--- src/rtl/core_pkg.sv ---
// Shared core definitions: AddrMode encodings and memory-arbiter state type.
// Used by the memory arbiter and anything that drives or decodes AddrMode.
// No logic here; constants, types and one AddrMode helper only.
package core_pkg;

    localparam logic [3:0] ADDR_LB   = 4'b0000;
    localparam logic [3:0] ADDR_LH   = 4'b0001;
    localparam logic [3:0] ADDR_LW   = 4'b0010;
    localparam logic [3:0] ADDR_LBU  = 4'b0011;
    localparam logic [3:0] ADDR_LHU  = 4'b0100;
    localparam logic [3:0] ADDR_SB   = 4'b0101;
    localparam logic [3:0] ADDR_SH   = 4'b0110;
    localparam logic [3:0] ADDR_SW   = 4'b0111;
    localparam logic [3:0] ADDR_NONE = 4'b1000;

    typedef enum logic [1:0] {
        IDLE   = 2'd0,
        BUSY_I = 2'd1,
        BUSY_D = 2'd2
    } arb_state_t;

    // A data request carrying ADDR_NONE is a bubble, not a memory access.
    function automatic logic is_mem_access(input logic [3:0] mode);
        return mode != ADDR_NONE;
    endfunction

endpackage

--- src/rtl/starve_counter.sv ---
// Saturating wait counter: counts cycles a requester is left waiting.
// Latency: sat reflects the registered count, one cycle after the last inc.
// Backpressure: none; clr has priority over inc.
module starve_counter #(
    parameter int unsigned LIMIT = 4
) (
    input  logic clk,
    input  logic rst_n,
    input  logic inc,
    input  logic clr,
    output logic sat
);

    localparam int unsigned W = $clog2(LIMIT + 1);
    localparam logic [W-1:0] MAX = W'(LIMIT);

    logic [W-1:0] cnt;

    always_ff @(posedge clk or negedge rst_n) begin
        if (!rst_n) begin
            cnt <= '0;
        end else if (clr) begin
            cnt <= '0;
        end else if (inc && (cnt != MAX)) begin
            cnt <= cnt + 1'b1;
        end
    end

    assign sat = (cnt == MAX);

endmodule

--- src/rtl/mem_arbiter.sv ---
// Shares one single-port memory between instruction fetch and load/store.
// Latency: grant registered, mem_req next cycle; valid on the mem_ack cycle.
// Backpressure: requester holds req until its valid; stall_* freeze the pipe.
module mem_arbiter
    import core_pkg::*;
#(
    parameter int unsigned ADDR_WIDTH   = 32,
    parameter int unsigned DATA_WIDTH   = 32,
    parameter int unsigned STARVE_LIMIT = 4
) (
    input  logic                  clk,
    input  logic                  rst_n,
    input  logic                  if_req,
    input  logic [ADDR_WIDTH-1:0] if_addr,
    output logic [DATA_WIDTH-1:0] if_rdata,
    output logic                  if_valid,
    input  logic                  d_req,
    input  logic [ADDR_WIDTH-1:0] d_addr,
    input  logic [DATA_WIDTH-1:0] d_wdata,
    input  logic [3:0]            d_addrmode,
    output logic [DATA_WIDTH-1:0] d_rdata,
    output logic                  d_valid,
    output logic                  mem_req,
    output logic [ADDR_WIDTH-1:0] mem_addr,
    output logic [DATA_WIDTH-1:0] mem_wdata,
    output logic [3:0]            mem_addrmode,
    input  logic [DATA_WIDTH-1:0] mem_rdata,
    input  logic                  mem_ack,
    output logic                  stall_if,
    output logic                  stall_mem
);

    arb_state_t state, state_nxt;
    logic       arb_pt;
    logic       if_cand, d_cand;
    logic       grant_i, grant_d;
    logic       starve_sat, starve_inc;

    // The requester being acked still has req high this cycle, so it is masked out.
    assign arb_pt  = (state == IDLE) || mem_ack;
    assign if_cand = if_req && (state != BUSY_I);
    assign d_cand  = d_req && is_mem_access(d_addrmode) && (state != BUSY_D);

    always_comb begin
        state_nxt = state;
        grant_i   = 1'b0;
        grant_d   = 1'b0;
        if (arb_pt) begin
            if (if_cand && starve_sat) begin
                grant_i = 1'b1;
            end else if (d_cand) begin
                grant_d = 1'b1;
            end else if (if_cand) begin
                grant_i = 1'b1;
            end
            if (grant_i) begin
                state_nxt = BUSY_I;
            end else if (grant_d) begin
                state_nxt = BUSY_D;
            end else begin
                state_nxt = IDLE;
            end
        end
    end

    always_ff @(posedge clk or negedge rst_n) begin
        if (!rst_n) begin
            state <= IDLE;
        end else begin
            state <= state_nxt;
        end
    end

    // Winner's request is frozen here so the memory sees a stable transaction.
    always_ff @(posedge clk or negedge rst_n) begin
        if (!rst_n) begin
            mem_addr     <= '0;
            mem_wdata    <= '0;
            mem_addrmode <= ADDR_NONE;
        end else if (grant_i) begin
            mem_addr     <= if_addr;
            mem_wdata    <= '0;
            mem_addrmode <= ADDR_LW;
        end else if (grant_d) begin
            mem_addr     <= d_addr;
            mem_wdata    <= d_wdata;
            mem_addrmode <= d_addrmode;
        end
    end

    assign starve_inc = if_req && (state != BUSY_I);

    starve_counter #(
        .LIMIT (STARVE_LIMIT)
    ) u_starve (
        .clk   (clk),
        .rst_n (rst_n),
        .inc   (starve_inc),
        .clr   (grant_i),
        .sat   (starve_sat)
    );

    assign mem_req   = (state != IDLE);
    assign if_valid  = mem_ack && (state == BUSY_I);
    assign d_valid   = mem_ack && (state == BUSY_D);
    assign if_rdata  = mem_rdata;
    assign d_rdata   = mem_rdata;
    assign stall_if  = if_req && !if_valid;
    assign stall_mem = d_req && !d_valid;

endmodule

--- config.mk ---
export PLATFORM = asap7
export DESIGN_NAME = mem_arbiter
export DESIGN_NICKNAME = d
export VERILOG_FILES = /design/src/rtl/core_pkg.sv /design/src/rtl/starve_counter.sv /design/src/rtl/mem_arbiter.sv
export SDC_FILE = /design/constraint.sdc
export NUM_CORES = 1
export LEC_CHECK = 0
export ABC_AREA = 1
export BUFFER_PORTS_ARGS = -buffer_cell BUFx4_ASAP7_75t_R
export CORE_MARGIN = 1
export CORE_UTILIZATION = 47
export CORNER = BC
export CTS_CLUSTER_DIAMETER = 40
export CTS_CLUSTER_SIZE = 10
export DETAILED_ROUTE_END_ITERATION = 8
export PLACE_DENSITY = 0.83
export SLEW_MARGIN = 20
export SYNTH_ARGS = -nofsm -noshare
export SYNTH_HDL_FRONTEND = slang
export SYNTH_HIERARCHICAL = 1
export SYNTH_MINIMUM_KEEP_SIZE = 0
export SYNTH_SLANG_ARGS = --single-unit
--- constraint.sdc ---
# times in ps, capacitances in fF
create_clock -name clk -period 270 [get_ports clk]
set_input_delay 54 -clock clk [delete_from_list [all_inputs] [get_ports clk]]
set_output_delay 54 -clock clk [all_outputs]
set_load 5 [all_outputs]
== Word-level counts from Yosys, hierarchy flattened ==
Index checks and enable logic that the tools add are counted.

* Flip-flop bits (word level): 73
* Output and inout bits: 137

* $add $sub $neg: 1
* Eq/ne operators: 7
* Muxes and demuxes: 19
* Reduce and logical (&&, ||, !) cells: 16

{| class="wikitable"
|+ Operators with widths
! cell !! number
|-
| $mux 32 || 4
|-
| $logic_and 1x1->1 || 9
|-
| $mux 1 || 9
|-
| $mux 4 || 2
|-
| $mux 3 || 2
|-
| $reduce_bool 2->1 || 3
|-
| $mux 2 || 2
|-
| $ne 4x4->1 const B || 1
|-
| $add 3x1->3 const B || 1
|-
| $eq 3x3->1 const B || 1
|-
| $ne 3x3->1 const B || 1
|-
| $eq 2x1->1 const B || 1
|-
| $eq 2x2->1 const B || 1
|-
| $logic_not 1->1 || 2
|-
| $logic_not 2->1 || 1
|-
| $ne 2x1->1 const B || 1
|-
| $ne 2x2->1 const B || 1
|-
| $logic_or 1x1->1 || 1
|}

== Logic depth before layout (Yosys ltp) ==
Gate-level depths: netlist of run 1.

* Depth in word-level cells: 9
* Mapped depth: 9
* Gate-level depth less buffers: 7

== Hierarchy ==
Netlist of run 1, hierarchy kept.

{| class="wikitable"
|+ By module, submodules not included
! module !! instances !! cells each !! area an instance (µm²)
|-
| mem_arbiter || 1 || 463 || 61.673
|-
| starve_counter || 1 || 19 || 3.003
|}

== Worst setup path before layout of run 1 ==
Ideal clock, no wire load.

* Path kind: register -> register
* Start point: register state[1]
* End point: register mem_wdata[10]
* Library setup time: 15.5 ps
* Arrival: 184.3 ps
* Data required time: 254.5 ps
* Slack: 70.2 ps
* Stages on the path, launching flop included: 8
* Buffers on the path: 3
* Period minus slack after synthesis: 199.8 ps
* Path through: DFFASRHQNx1 -> NAND2x2 -> AND2x2 -> BUFx4f -> AOI21x1 -> BUFx6f -> BUFx4f -> OAI22x1

* Word-level cells in the longest chain between the ends: 8
* Elaborated cells on any way between the ends: 18
* Classes of those cells: eq/ne: 2; mux: 10; reduce/logical: 6

{| class="wikitable"
|+ RTL lines
! item !! RTL line !! RTL
|-
| from (decl) || mem_arbiter.sv:33 || <nowiki>arb_state_t state, state_nxt;</nowiki>
|-
| from (signal assigned) || mem_arbiter.sv:70 || <nowiki>state <= state_nxt;</nowiki>
|-
| $ne 2x1->1 || mem_arbiter.sv:41 || <nowiki>assign if_cand = if_req && (state != BUSY_I);</nowiki>
|-
| $logic_and 1x1->1 || mem_arbiter.sv:41 ||
|-
| $mux 1 || mem_arbiter.sv:53 || <nowiki>end else if (if_cand) begin</nowiki>
|-
| $mux 1 || mem_arbiter.sv:51 || <nowiki>end else if (d_cand) begin</nowiki>
|-
| $mux 1 || mem_arbiter.sv:49 || <nowiki>if (if_cand && starve_sat) begin</nowiki>
|-
| $mux 1 (2 in series) || mem_arbiter.sv:48 || <nowiki>if (arb_pt) begin</nowiki>
|-
| $mux 32 or $reduce_bool 2->1 (tied branches) || -- ||
|-
| to (signal assigned) || mem_arbiter.sv:86 || <nowiki>mem_wdata <= d_wdata;</nowiki>
|-
| to (decl) || mem_arbiter.sv:25 || <nowiki>output logic [DATA_WIDTH-1:0] mem_wdata,</nowiki>
|}

Parallel ways exist; a longest one is shown, timed or not. The select of a mux whose other input is x is not followed.
A chain may end at the register's enable or synchronous reset.

== Final worst setup path of run 1 ==
* Start point: register state[1]
* End point: output port stall_mem

* Word-level cells in the longest chain between the ends: 4

{| class="wikitable"
|+ RTL lines
! item !! RTL line !! RTL
|-
| $eq 2x2->1 || mem_arbiter.sv:105 || <nowiki>assign d_valid = mem_ack && (state == BUSY_D);</nowiki>
|-
| $logic_and 1x1->1 || mem_arbiter.sv:105 ||
|-
| $logic_not 1->1 || mem_arbiter.sv:109 || <nowiki>assign stall_mem = d_req && !d_valid;</nowiki>
|-
| $logic_and 1x1->1 || mem_arbiter.sv:109 ||
|-
| to (decl) || mem_arbiter.sv:30 || <nowiki>output logic stall_mem</nowiki>
|}

No other way between the ends.

==> results.tsv, run 1 <==
stage	metric	value	unit
timing	max-slew-margin-rel	56.9	%
timing	hold_viol_final	0	
timing	worstMarginPinSlew	138	ps
yosys	yosysSeqAreaShare	42.8	%
global_route	grt_max_degree	65	
timing	period_share	86.7	%
drt	routed_wl	1.41	mm
yosys	syn_inst	482	
die	std_cell_rows	43	
die	core_region_area	135	sq um
placement	port_buffers	177	
worst_setup_path	crit_fanout	5	
drt	wire_per_inst	1.87	um
final_layout	antennaDiodeCount	0	
worst_setup_path	r2r_setup_slack	46	ps
job	max_cap_violations	0	
clock_tree	path_clk_slew	16	ps
die	initial_utilization	47.8	%
pwr	power_leakage	37.9	nW
pwr	ir_worst_vdd	0.00791	V
clock_tree	htree_levels	3	
worst_setup_path	r2r-end	mem_addr[22]$_DFFE_PN0P_	
worst_setup_path	crit_start	state[1]$_DFFE_PN0P_	
clock_tree	clockRootBuffer	BUFx4	
timing	finalSetupViolCount	0	
drt	vias	4770	
final_layout	syn2layout_area_growth	30.5	%
drt	ant_nets	0	
worst_setup_path	critPathKind	flip-flop to output port	
yosys	ys_ff_latch	73	
global_route	grt_pass1_wl	2.28	mm
timing	skew	3.93	ps
clock_tree	cts_tree	built	
timing	grt_setup_unrepaired	no	
worst_setup_path	critPathCaptureType	output port	
worst_setup_path	crit_path_end	stall_mem	
clock_tree	clock_latency	47	ps
worst_setup_path	critPathArrivalTime	180	ps
clock_tree	cts_setup_buffers	0	
final_layout	nets	799	
placement	hpwl	1.09	mm
min_path	hold_path_class	input pin to asynchronous set/reset pin	
pwr	p_total	2.56	mW
timing	finalMaxSlewViolations	0	
final_layout	layout_commonest_cell	BUFx4	
die	fp.dieW	13.7	um
worst_setup_path	critPathLaunchType	flip-flop	
clock_tree	cts_hold_buf	0	
run_status	outcome	finished clean	
yosys	syn_area	64.7	sq um
final_layout	layout_common_cells	BUFx4, INVx1, OAI21x1, DFFASRHQNx1, TIEHIx1	
yosys	synth_top_area_share	42.8	%
die	dieHeight	13.7	um
timing	period_needed	234	ps
timing	setup_tns	0	ps
global_route	track_usage	9.24	%
drt	drt_iter0_markers	59	
global_route	first_global_vias	4633	
placement	place_congestion	0.559	
final_layout	final_area	84.4	sq um
yosys	synth_area_per_cell	0.134	sq um
final_layout	finish.utilization	62.3	%
die	die_area	189	sq um
final_layout	drive_above_1_share	33.1	%
clock_tree	numClockSinks	73	
yosys	yosysTopAreaCell	DFFASRHQNx1	
die	io_pins	274	
yosys	ys_types	24	
worst_setup_path	cp.required	216	ps
clock_tree	post_cts_resized	0	
timing	fmax	4270	MHz
worst_setup_path	r2r-start	state[1]$_DFFE_PN0P_	
placement	dpl_cell_area	82.5	sq um
clock_tree	cts_buffers	9	
drt	drc	0	
yosys	yosys_warnings	33	
pwr	p_per_area	30300	nW/um^2
drt	dr.pass1.iters	3	
global_route	grt.overflow.total	0	
clock_tree	cts_buffer_depth	2	
drt	detail_route.vias_per_cell	6.33	
yosys	synth_area_leaders	DFFASRHQNx1, OAI21x1, OAI22x1, INVx1, BUFx2	
worst_setup_path	r2r_cells	7	
synthesized netlist by cell type, drive strengths merged:
master / number
AND2: 2
AND3: 3
AO21: 1
AOI21: 36
BUF: 91
DFFASRHQN: 73
INV: 115
NAND2: 10
NOR2: 10
NOR3: 2
OA21: 2
OAI21: 100
OAI22: 35
TIEHI: 2
cell families (layout without fill, tap and decap cells):
kind of cell | count (synthesis) | after routing | share of synthesized area [%]
compound gates | 174 | 174 | 32.9
buf+inv | 206 | 320 | 19.3
flops | 73 | 73 | 42.8
other cells | 2 | 73 | 0.135
simple gates | 27 | 27 | 4.89
power by group:
part           total [mW]  switching (mW)  internal [mW]
Clock               0.302           0.137          0.165
Sequential          0.766           0.112          0.654
Combinational        1.49           0.901          0.587
Total                2.56            1.15           1.41
per-layer routing:
layer	vias up	wire length (um)	global-route usage (%)
M1	1741	-	-
M2	2507	505	20.1
M3	338	634	17.2
M4	163	170	4.33
M5	21	91	4.02
M6	0	3	0.265
M7	-	0	0
worst min path at each step:
stage                                start                           to  slack [ps]  cells past startpoint
2_1_floorplan                        rst_n  mem_addrmode[3]$_DFFE_PN1P_          28                      0
3_3_place_gp     mem_wdata[29]$_DFFE_PN0P_    mem_wdata[29]$_DFFE_PN0P_          39                      1
3_5_place_dp   mem_addrmode[3]$_DFFE_PN1P_  mem_addrmode[3]$_DFFE_PN1P_          39                      1
4_1_cts                        d_wdata[22]    mem_wdata[22]$_DFFE_PN0P_          21                      3
5_1_grt                        d_wdata[16]    mem_wdata[16]$_DFFE_PN0P_          19                      3
6_report                             rst_n    mem_wdata[22]$_DFFE_PN0P_          21                      1
per-stage QoR:
step	worst slack, ps	hold WS, ps	cells
after floorplan	70.2	28.2	553
after global placement	49.2	38.8	737
after detailed placement	45.3	38.9	737
after CTS	34.2	21.4	753
after global routing	29.1	19.2	753
final	35.8	20.9	753
registers in the layout, summed over array words and instances, names as in the netlist:
| register | cells |
|---|---|
| mem_wdata | 32 |
| mem_addr | 32 |
| mem_addrmode | 4 |
| state | 2 |
| u_starve/cnt | 3 |
worst max-delay path, cell delays in order, from the launching register on:
cell and delay (ps):
DFFASRHQNx1 61, INVx1 18, AND3x1 24, NOR2x1 8, BUFx4 22
final cells by class:
class                   count  area [sq um]
fillers                   722          51.0
flip-flops and latches     73          27.7
multi-input cells         201          24.4
repair buffers            189          19.6
inverters                 115          5.12
tie cells                  73          3.19
well taps                  86          2.51
clock buffers              15          1.82
clock inverters             1        0.0729
No activity file was read; power rests on OpenSTA's default activity.
==> inputs of run 2 (changes only) <==
--- a/config.mk
+++ b/config.mk
@@ -8,12 +8,13 @@
 export ABC_AREA = 1
 export BUFFER_PORTS_ARGS = -buffer_cell BUFx4_ASAP7_75t_R
 export CORE_MARGIN = 1
-export CORE_UTILIZATION = 47
+export CORE_UTILIZATION = 48
 export CORNER = BC
+export CTS_BUF_LIST = BUFx4_ASAP7_75t_R
 export CTS_CLUSTER_DIAMETER = 40
 export CTS_CLUSTER_SIZE = 10
 export DETAILED_ROUTE_END_ITERATION = 8
-export PLACE_DENSITY = 0.83
+export PLACE_DENSITY = 0.85
 export SLEW_MARGIN = 20
 export SYNTH_ARGS = -nofsm -noshare
 export SYNTH_HDL_FRONTEND = slang
==> results.tsv, run 2 (synthesis gave the netlist of run 1 again) <==
stage	metric	value	unit
pwr	power_leakage	37.4	nW
drt	routed_wl	1.42	mm
clock_tree	post_cts_resized	0	
final_layout	layout_common_cells	BUFx4, INVx1, OAI21x1, DFFASRHQNx1, TIEHIx1	
drt	vias	4716	
global_route	track_usage	9.57	%
drt	detail_route.vias_per_cell	6.27	
final_layout	final_area	83.8	sq um
global_route	grt_max_degree	58	
timing	skew	2.34	ps
drt	wl_m2	484	um
global_route	grt.overflow.total	0	
clock_tree	numClockSinks	73	
drt	route.m3.wl	609	um
die	io_pins	274	
worst_setup_path	critPathKind	flip-flop to output port	
timing	period_share	86.7	%
timing	period_needed	234	ps
worst_setup_path	crit_start	state[1]$_DFFE_PN0P_	
worst_setup_path	cp.required	216	ps
worst_setup_path	critPathLaunchType	flip-flop	
final_layout	nets	800	
job	max_cap_violations	0	
timing	finalSetupViolCount	0	
pwr	ir_worst_vdd	0.00788	V
clock_tree	cts_buffer_depth	2	
min_path	hold_path_class	input pin to asynchronous set/reset pin	
placement	hpwl	1.12	mm
clock_tree	clock_latency	46	ps
timing	setup_tns	0	ps
final_layout	drive_above_1_share	33.2	%
clock_tree	path_clk_slew	17	ps
drt	wire_per_inst	1.88	um
final_layout	reg.largest.list	mem_addr (32), mem_wdata (32), mem_addrmode (4)	
clock_tree	cts_hold_buf	0	
pwr	p_per_area	29700	nW/um^2
drt	dr.pass1.iters	3	
placement	dpl_cell_area	82.4	sq um
global_route	grtUsagem2	21.2	%
global_route	grt_use_m3	17.3	%
die	initial_utilization	49.4	%
final_layout	syn2layout_area_growth	29.6	%
final_layout	antennaDiodeCount	0	
drt	ant_nets	0	
clock_tree	clockRootBuffer	BUFx4	
run_status	outcome	finished clean	
worst_setup_path	r2r-start	state[0]$_DFFE_PN0P_	
die	die_area	185	sq um
timing	worstMarginPinSlew	134	ps
global_route	gr-usage-m4	5.34	%
final_layout	multi_input_area	24.4	sq um
placement	place_congestion	0.564	
die	core_region_area	131	sq um
worst_setup_path	critPathArrivalTime	180	ps
drt	drt_iter0_markers	35	
drt	wl_m4	230	um
final_layout	fillers	660	
placement	port_buffers	177	
clock_tree	cts_tree	built	
clock_tree	cts_buffers	9	
clock_tree	htree_levels	3	
die	dieHeight	13.6	um
drt	drc	0	
worst_setup_path	crit_fanout	5	
worst_setup_path	r2r_cells	8	
timing	fmax	4270	MHz
die	std_cell_rows	42	
timing	grt_setup_unrepaired	no	
worst_setup_path	critPathCaptureType	output port	
global_route	first_global_vias	4579	
clock_tree	cts_setup_buffers	0	
timing	finalMaxSlewViolations	0	
global_route	grt_pass1_wl	2.25	mm
global_route	top_usage_layer	M2	
timing	max-slew-margin-rel	58.1	%
final_layout	final-seq-area	27.7	sq um
final_layout	layout_commonest_cell	BUFx4	
timing	hold_viol_final	0	
die	fp.dieW	13.6	um
[run 2: cell count changes in the layout (fill, tap and decap cells not counted), sizes merged]
cell	change
BUF	-3
INV	+4
[run 2: metrics by stage]
step                      utilization [%]  instances  worst slack (ps)  power [mW]  hold WS, ps
after floorplan                         -        553              70.2        1.86         28.2
after CTS                            64.0        752              35.0        2.50         21.6
after global placement               62.9        736              48.1        2.25         38.7
after global routing                 64.0        752              29.8        2.58         20.1
after detailed placement             62.9        736              42.8        2.26         38.8
final                                64.0        752              36.0        2.49         17.9
[run 2: where the power goes]
group	internal [mW]	switching, mW	leakage, nW
logic	0.585	0.903	28.1
registers	0.654	0.111	8.26
clock network	0.103	0.137	1.02
total	1.34	1.15	37.4
[run 2: metal layers]
| layer | vias to the layer above | part of all wire (%) |
|---|---|---|
| M3 | 408 | 43 |
| M1 | 1743 | - |
| M7 | - | 0 |
| M4 | 143 | 16 |
| M5 | 26 | 6.2 |
| M6 | 0 | 0.28 |
| M2 | 2396 | 34 |
[run 2: area by class of cell]
cell class                 count  share of cell area (%)
tie                           73                    3.81
clock inverter                 5                   0.365
timing repair buffer         190                    23.3
tap                           84                    2.92
clock buffer                  11                    1.34
sequential                    73                    33.0
inverter                     115                    6.10
multi-input combinational    201                    29.1
[run 2: critical path, stage by stage (launching register included)]
cell         delay (ps)
DFFASRHQNx1          61
INVx1                18
AND3x1               24
NOR2x1                8
BUFx4                22
[run 2: path summary, 6_finish.rpt]
path                                              to  slack (ps)
setup / recovery                           stall_mem          36
hold / removal              mem_wdata[7]$_DFFE_PN0P_          18
setup reg to reg            mem_addr[17]$_DFFE_PN0P_          39
hold reg to reg            mem_wdata[20]$_DFFE_PN0P_          39
max in group asynchronous   mem_addr[17]$_DFFE_PN0P_         165
min in group clk            mem_wdata[7]$_DFFE_PN0P_          22
==> inputs of run 3 (changes only) <==
--- a/config.mk
+++ b/config.mk
@@ -5,7 +5,6 @@
 export SDC_FILE = /design/constraint.sdc
 export NUM_CORES = 1
 export LEC_CHECK = 0
-export ABC_AREA = 1
 export BUFFER_PORTS_ARGS = -buffer_cell BUFx4_ASAP7_75t_R
 export CORE_MARGIN = 1
 export CORE_UTILIZATION = 48
==> results.tsv, run 3 <==
stage	metric	value	unit
final_layout	fillers	673	
yosys	synth_top_area_share	43.6	%
yosys	ys_ff_latch	73	
worst_setup_path	r2r-start	u_starve/cnt[2]$_DFFE_PN0P_	
placement	hpwl	1.11	mm
pwr	switching_share	43.4	%
pwr	power_leakage	39.6	nW
final_layout	antennaDiodeCount	0	
pwr	power_frac_comb	59.2	%
drt	wire_per_inst	2.04	um
yosys	yosys_warnings	33	
clock_tree	clock_latency	46	ps
yosys	synth_common_cells	BUFx2, INVx1, DFFASRHQNx1, AOI22x1, OA211x2	
die	io_pins	274	
clock_tree	cts_tree	built	
global_route	grt.overflow.total	0	
run_status	violations	negative setup slack	
worst_setup_path	cp.required	312	ps
final_layout	reg.largest.list	mem_addr (32), mem_wdata (32), mem_addrmode (4)	
clock_tree	cts_setup_buffers	0	
die	die_area	182	sq um
placement	place_congestion	0.570	
clock_tree	post_cts_resized	0	
timing	skew	2.37	ps
timing	grt_setup_unrepaired	no	
worst_setup_path	r2r_setup_slack	-0.7	ps
pwr	power.share.clock	9.2	%
timing	period_needed	271	ps
drt	highest_layer	M6	
yosys	syn_inst	456	
worst_setup_path	critPathCaptureType	flip-flop	
global_route	first_global_vias	4769	
drt	ant_nets	0	
timing	worstMarginPinSlew	154	ps
pwr	switchingPower	1.12	mW
yosys	ys_types	29	
drt	drt_iter0_markers	76	
final_layout	syn2layout_area_growth	27.9	%
drt	detail_route.vias_per_cell	6.79	
min_path	hold_path_class	input pin to asynchronous set/reset pin	
timing	period_share	100	%
drt	wl_m4	144	um
final_layout	layout_commonest_cell	BUFx4	
final_layout	layout_common_cells	BUFx4, INVx1, DFFASRHQNx1, TIEHIx1, AOI22x1	
pwr	p_total	2.59	mW
worst_setup_path	critPathKind	flip-flop to flip-flop	
die	fp.dieW	13.5	um
worst_setup_path	r2r-end	mem_wdata[28]$_DFFE_PN0P_	
die	std_cell_rows	42	
worst_setup_path	r2r_cells	8	
yosys	synth_area_leaders	DFFASRHQNx1, AOI22x1, BUFx2, OA211x2, INVx1	
timing	finalSetupViolCount	1	
timing	max-slew-margin-rel	52.0	%
placement	dp.cells	704	
pwr	p_int	1.46	mW
die	initial_utilization	48.8	%
yosys	syn_area	63.4	sq um
clock_tree	clockRootBuffer	BUFx4	
timing	fmax	3690	MHz
final_layout	drive_above_1_share	41.1	%
job	max_cap_violations	0	
clock_tree	cts_buffers	9	
placement	port_buffers	177	
pwr	p_per_area	31900	nW/um^2
worst_setup_path	crit_start	u_starve/cnt[2]$_DFFE_PN0P_	
drt	dr.pass1.iters	3	
timing	hold_viol_final	0	
die	core_region_area	130	sq um
pwr	ir_worst_vdd	0.00844	V
clock_tree	cts_buffer_depth	2	
drt	drc	0	
clock_tree	path_clk_slew	18	ps
die	dieHeight	13.5	um
worst_setup_path	critPathArrivalTime	313	ps
worst_setup_path	crit_fanout	60	
yosys	yosysSeqAreaShare	43.6	%
global_route	grt_pass1_wl	2.31	mm
timing	postLayoutSetupSlackWorst	-0.651	ps
pwr	seq_power_share	31.6	%
timing	finalMaxSlewViolations	0	
global_route	grt_max_degree	61	
run_status	outcome	finished, violations left	
clock_tree	cts_hold_buf	0	
drt	wl_m2	481	um
final_layout	nets	768	
drt	routed_wl	1.47	mm
clock_tree	htree_levels	3	
worst_setup_path	critPathLaunchType	flip-flop	
clock_tree	numClockSinks	73	
yosys	synthArstFlopShare	100	%
global_route	track_usage	10.0	%
yosys	synth_flop_cell	DFFASRHQNx1	
yosys	synth_area_per_cell	0.139	sq um
final_layout	layoutNonFillerInstCount	719	
drt	route.m3.wl	694	um
drt	vias	4879	
yosys	yosysTopAreaCell	DFFASRHQNx1	
==> run 3: cell families (layout without fill, tap and decap cells) <==
logic type / count (synthesis) / in the layout / share of synthesized area [%]
other cells: 2 / 73 / 0.138
simple gates: 52 / 52 / 7.43
compound gates: 152 / 152 / 29.5
flops: 73 / 73 / 43.6
buf+inv: 177 / 285 / 19.3
==> run 3: worst max-delay path by stage <==
stage	endpoint	cells past startpoint
floorplan	u_starve/cnt[2]$_DFFE_PN0P_	8
CTS	mem_addr[9]$_DFFE_PN0P_	7
finish	mem_wdata[28]$_DFFE_PN0P_	8
detailed placement	mem_addr[11]$_DFFE_PN0P_	8
global route	mem_addr[7]$_DFFE_PN0P_	7
global placement	mem_addr[16]$_DFFE_PN0P_	8
==> run 3: cell type report <==
cell class | instances | area (sq um) | area share (%)
repair buffers | 188 | 19.4 | 23.9
well taps | 84 | 2.45 | 3.02
tie cells | 73 | 3.19 | 3.94
flip-flops and latches | 73 | 27.7 | 34.1
clock inverters | 6 | 0.423 | 0.521
inverters | 82 | 3.70 | 4.57
clock buffers | 9 | 0.919 | 1.13
multi-input cells | 204 | 23.4 | 28.8
==> run 3: per-stage QoR <==
stage	area (sq um)	hold WS [ps]	worst slack (ps)	util (%)	setup TNS, ps
final	81.1	15.5	-0.651	62.5	-0.651
after global placement	79.8	38.1	33.2	61.5	0
after CTS	81.1	20.7	27.5	62.5	0
after floorplan	66.5	28.2	35.0	-	0
after global routing	81.1	13.7	14.2	62.5	0
after detailed placement	79.8	38.6	32.8	61.5	0
==> run 3: per-layer routing <==
metal | track usage [%] | vias to the layer above
M4 | 2.94 | 211
M3 | 19.6 | 388
M6 | 0.247 | 0
M1 | - | 1737
M5 | 6.37 | 17
M2 | 20.5 | 2526
M7 | 0 | -
==> run 3: power by group through the flow <==
stage                     registers, mW  logic (mW)  clock network (mW)
final                             0.816        1.53               0.239
after global routing              0.826        1.59               0.254
after CTS                         0.816        1.53               0.241
after detailed placement          0.828        1.53                   0
after global placement            0.824        1.52                   0
after floorplan                   0.812        1.15                   0
==> run 3: worst max-delay path: stages (launching register included) <==
cell and delay, ps:
DFFASRHQNx1 51, INVx1 10, AND3x1 18, INVx1 7, OA211x2 26, AO211x2 23, BUFx6f 24, OA211x2 56
AO21x2 19
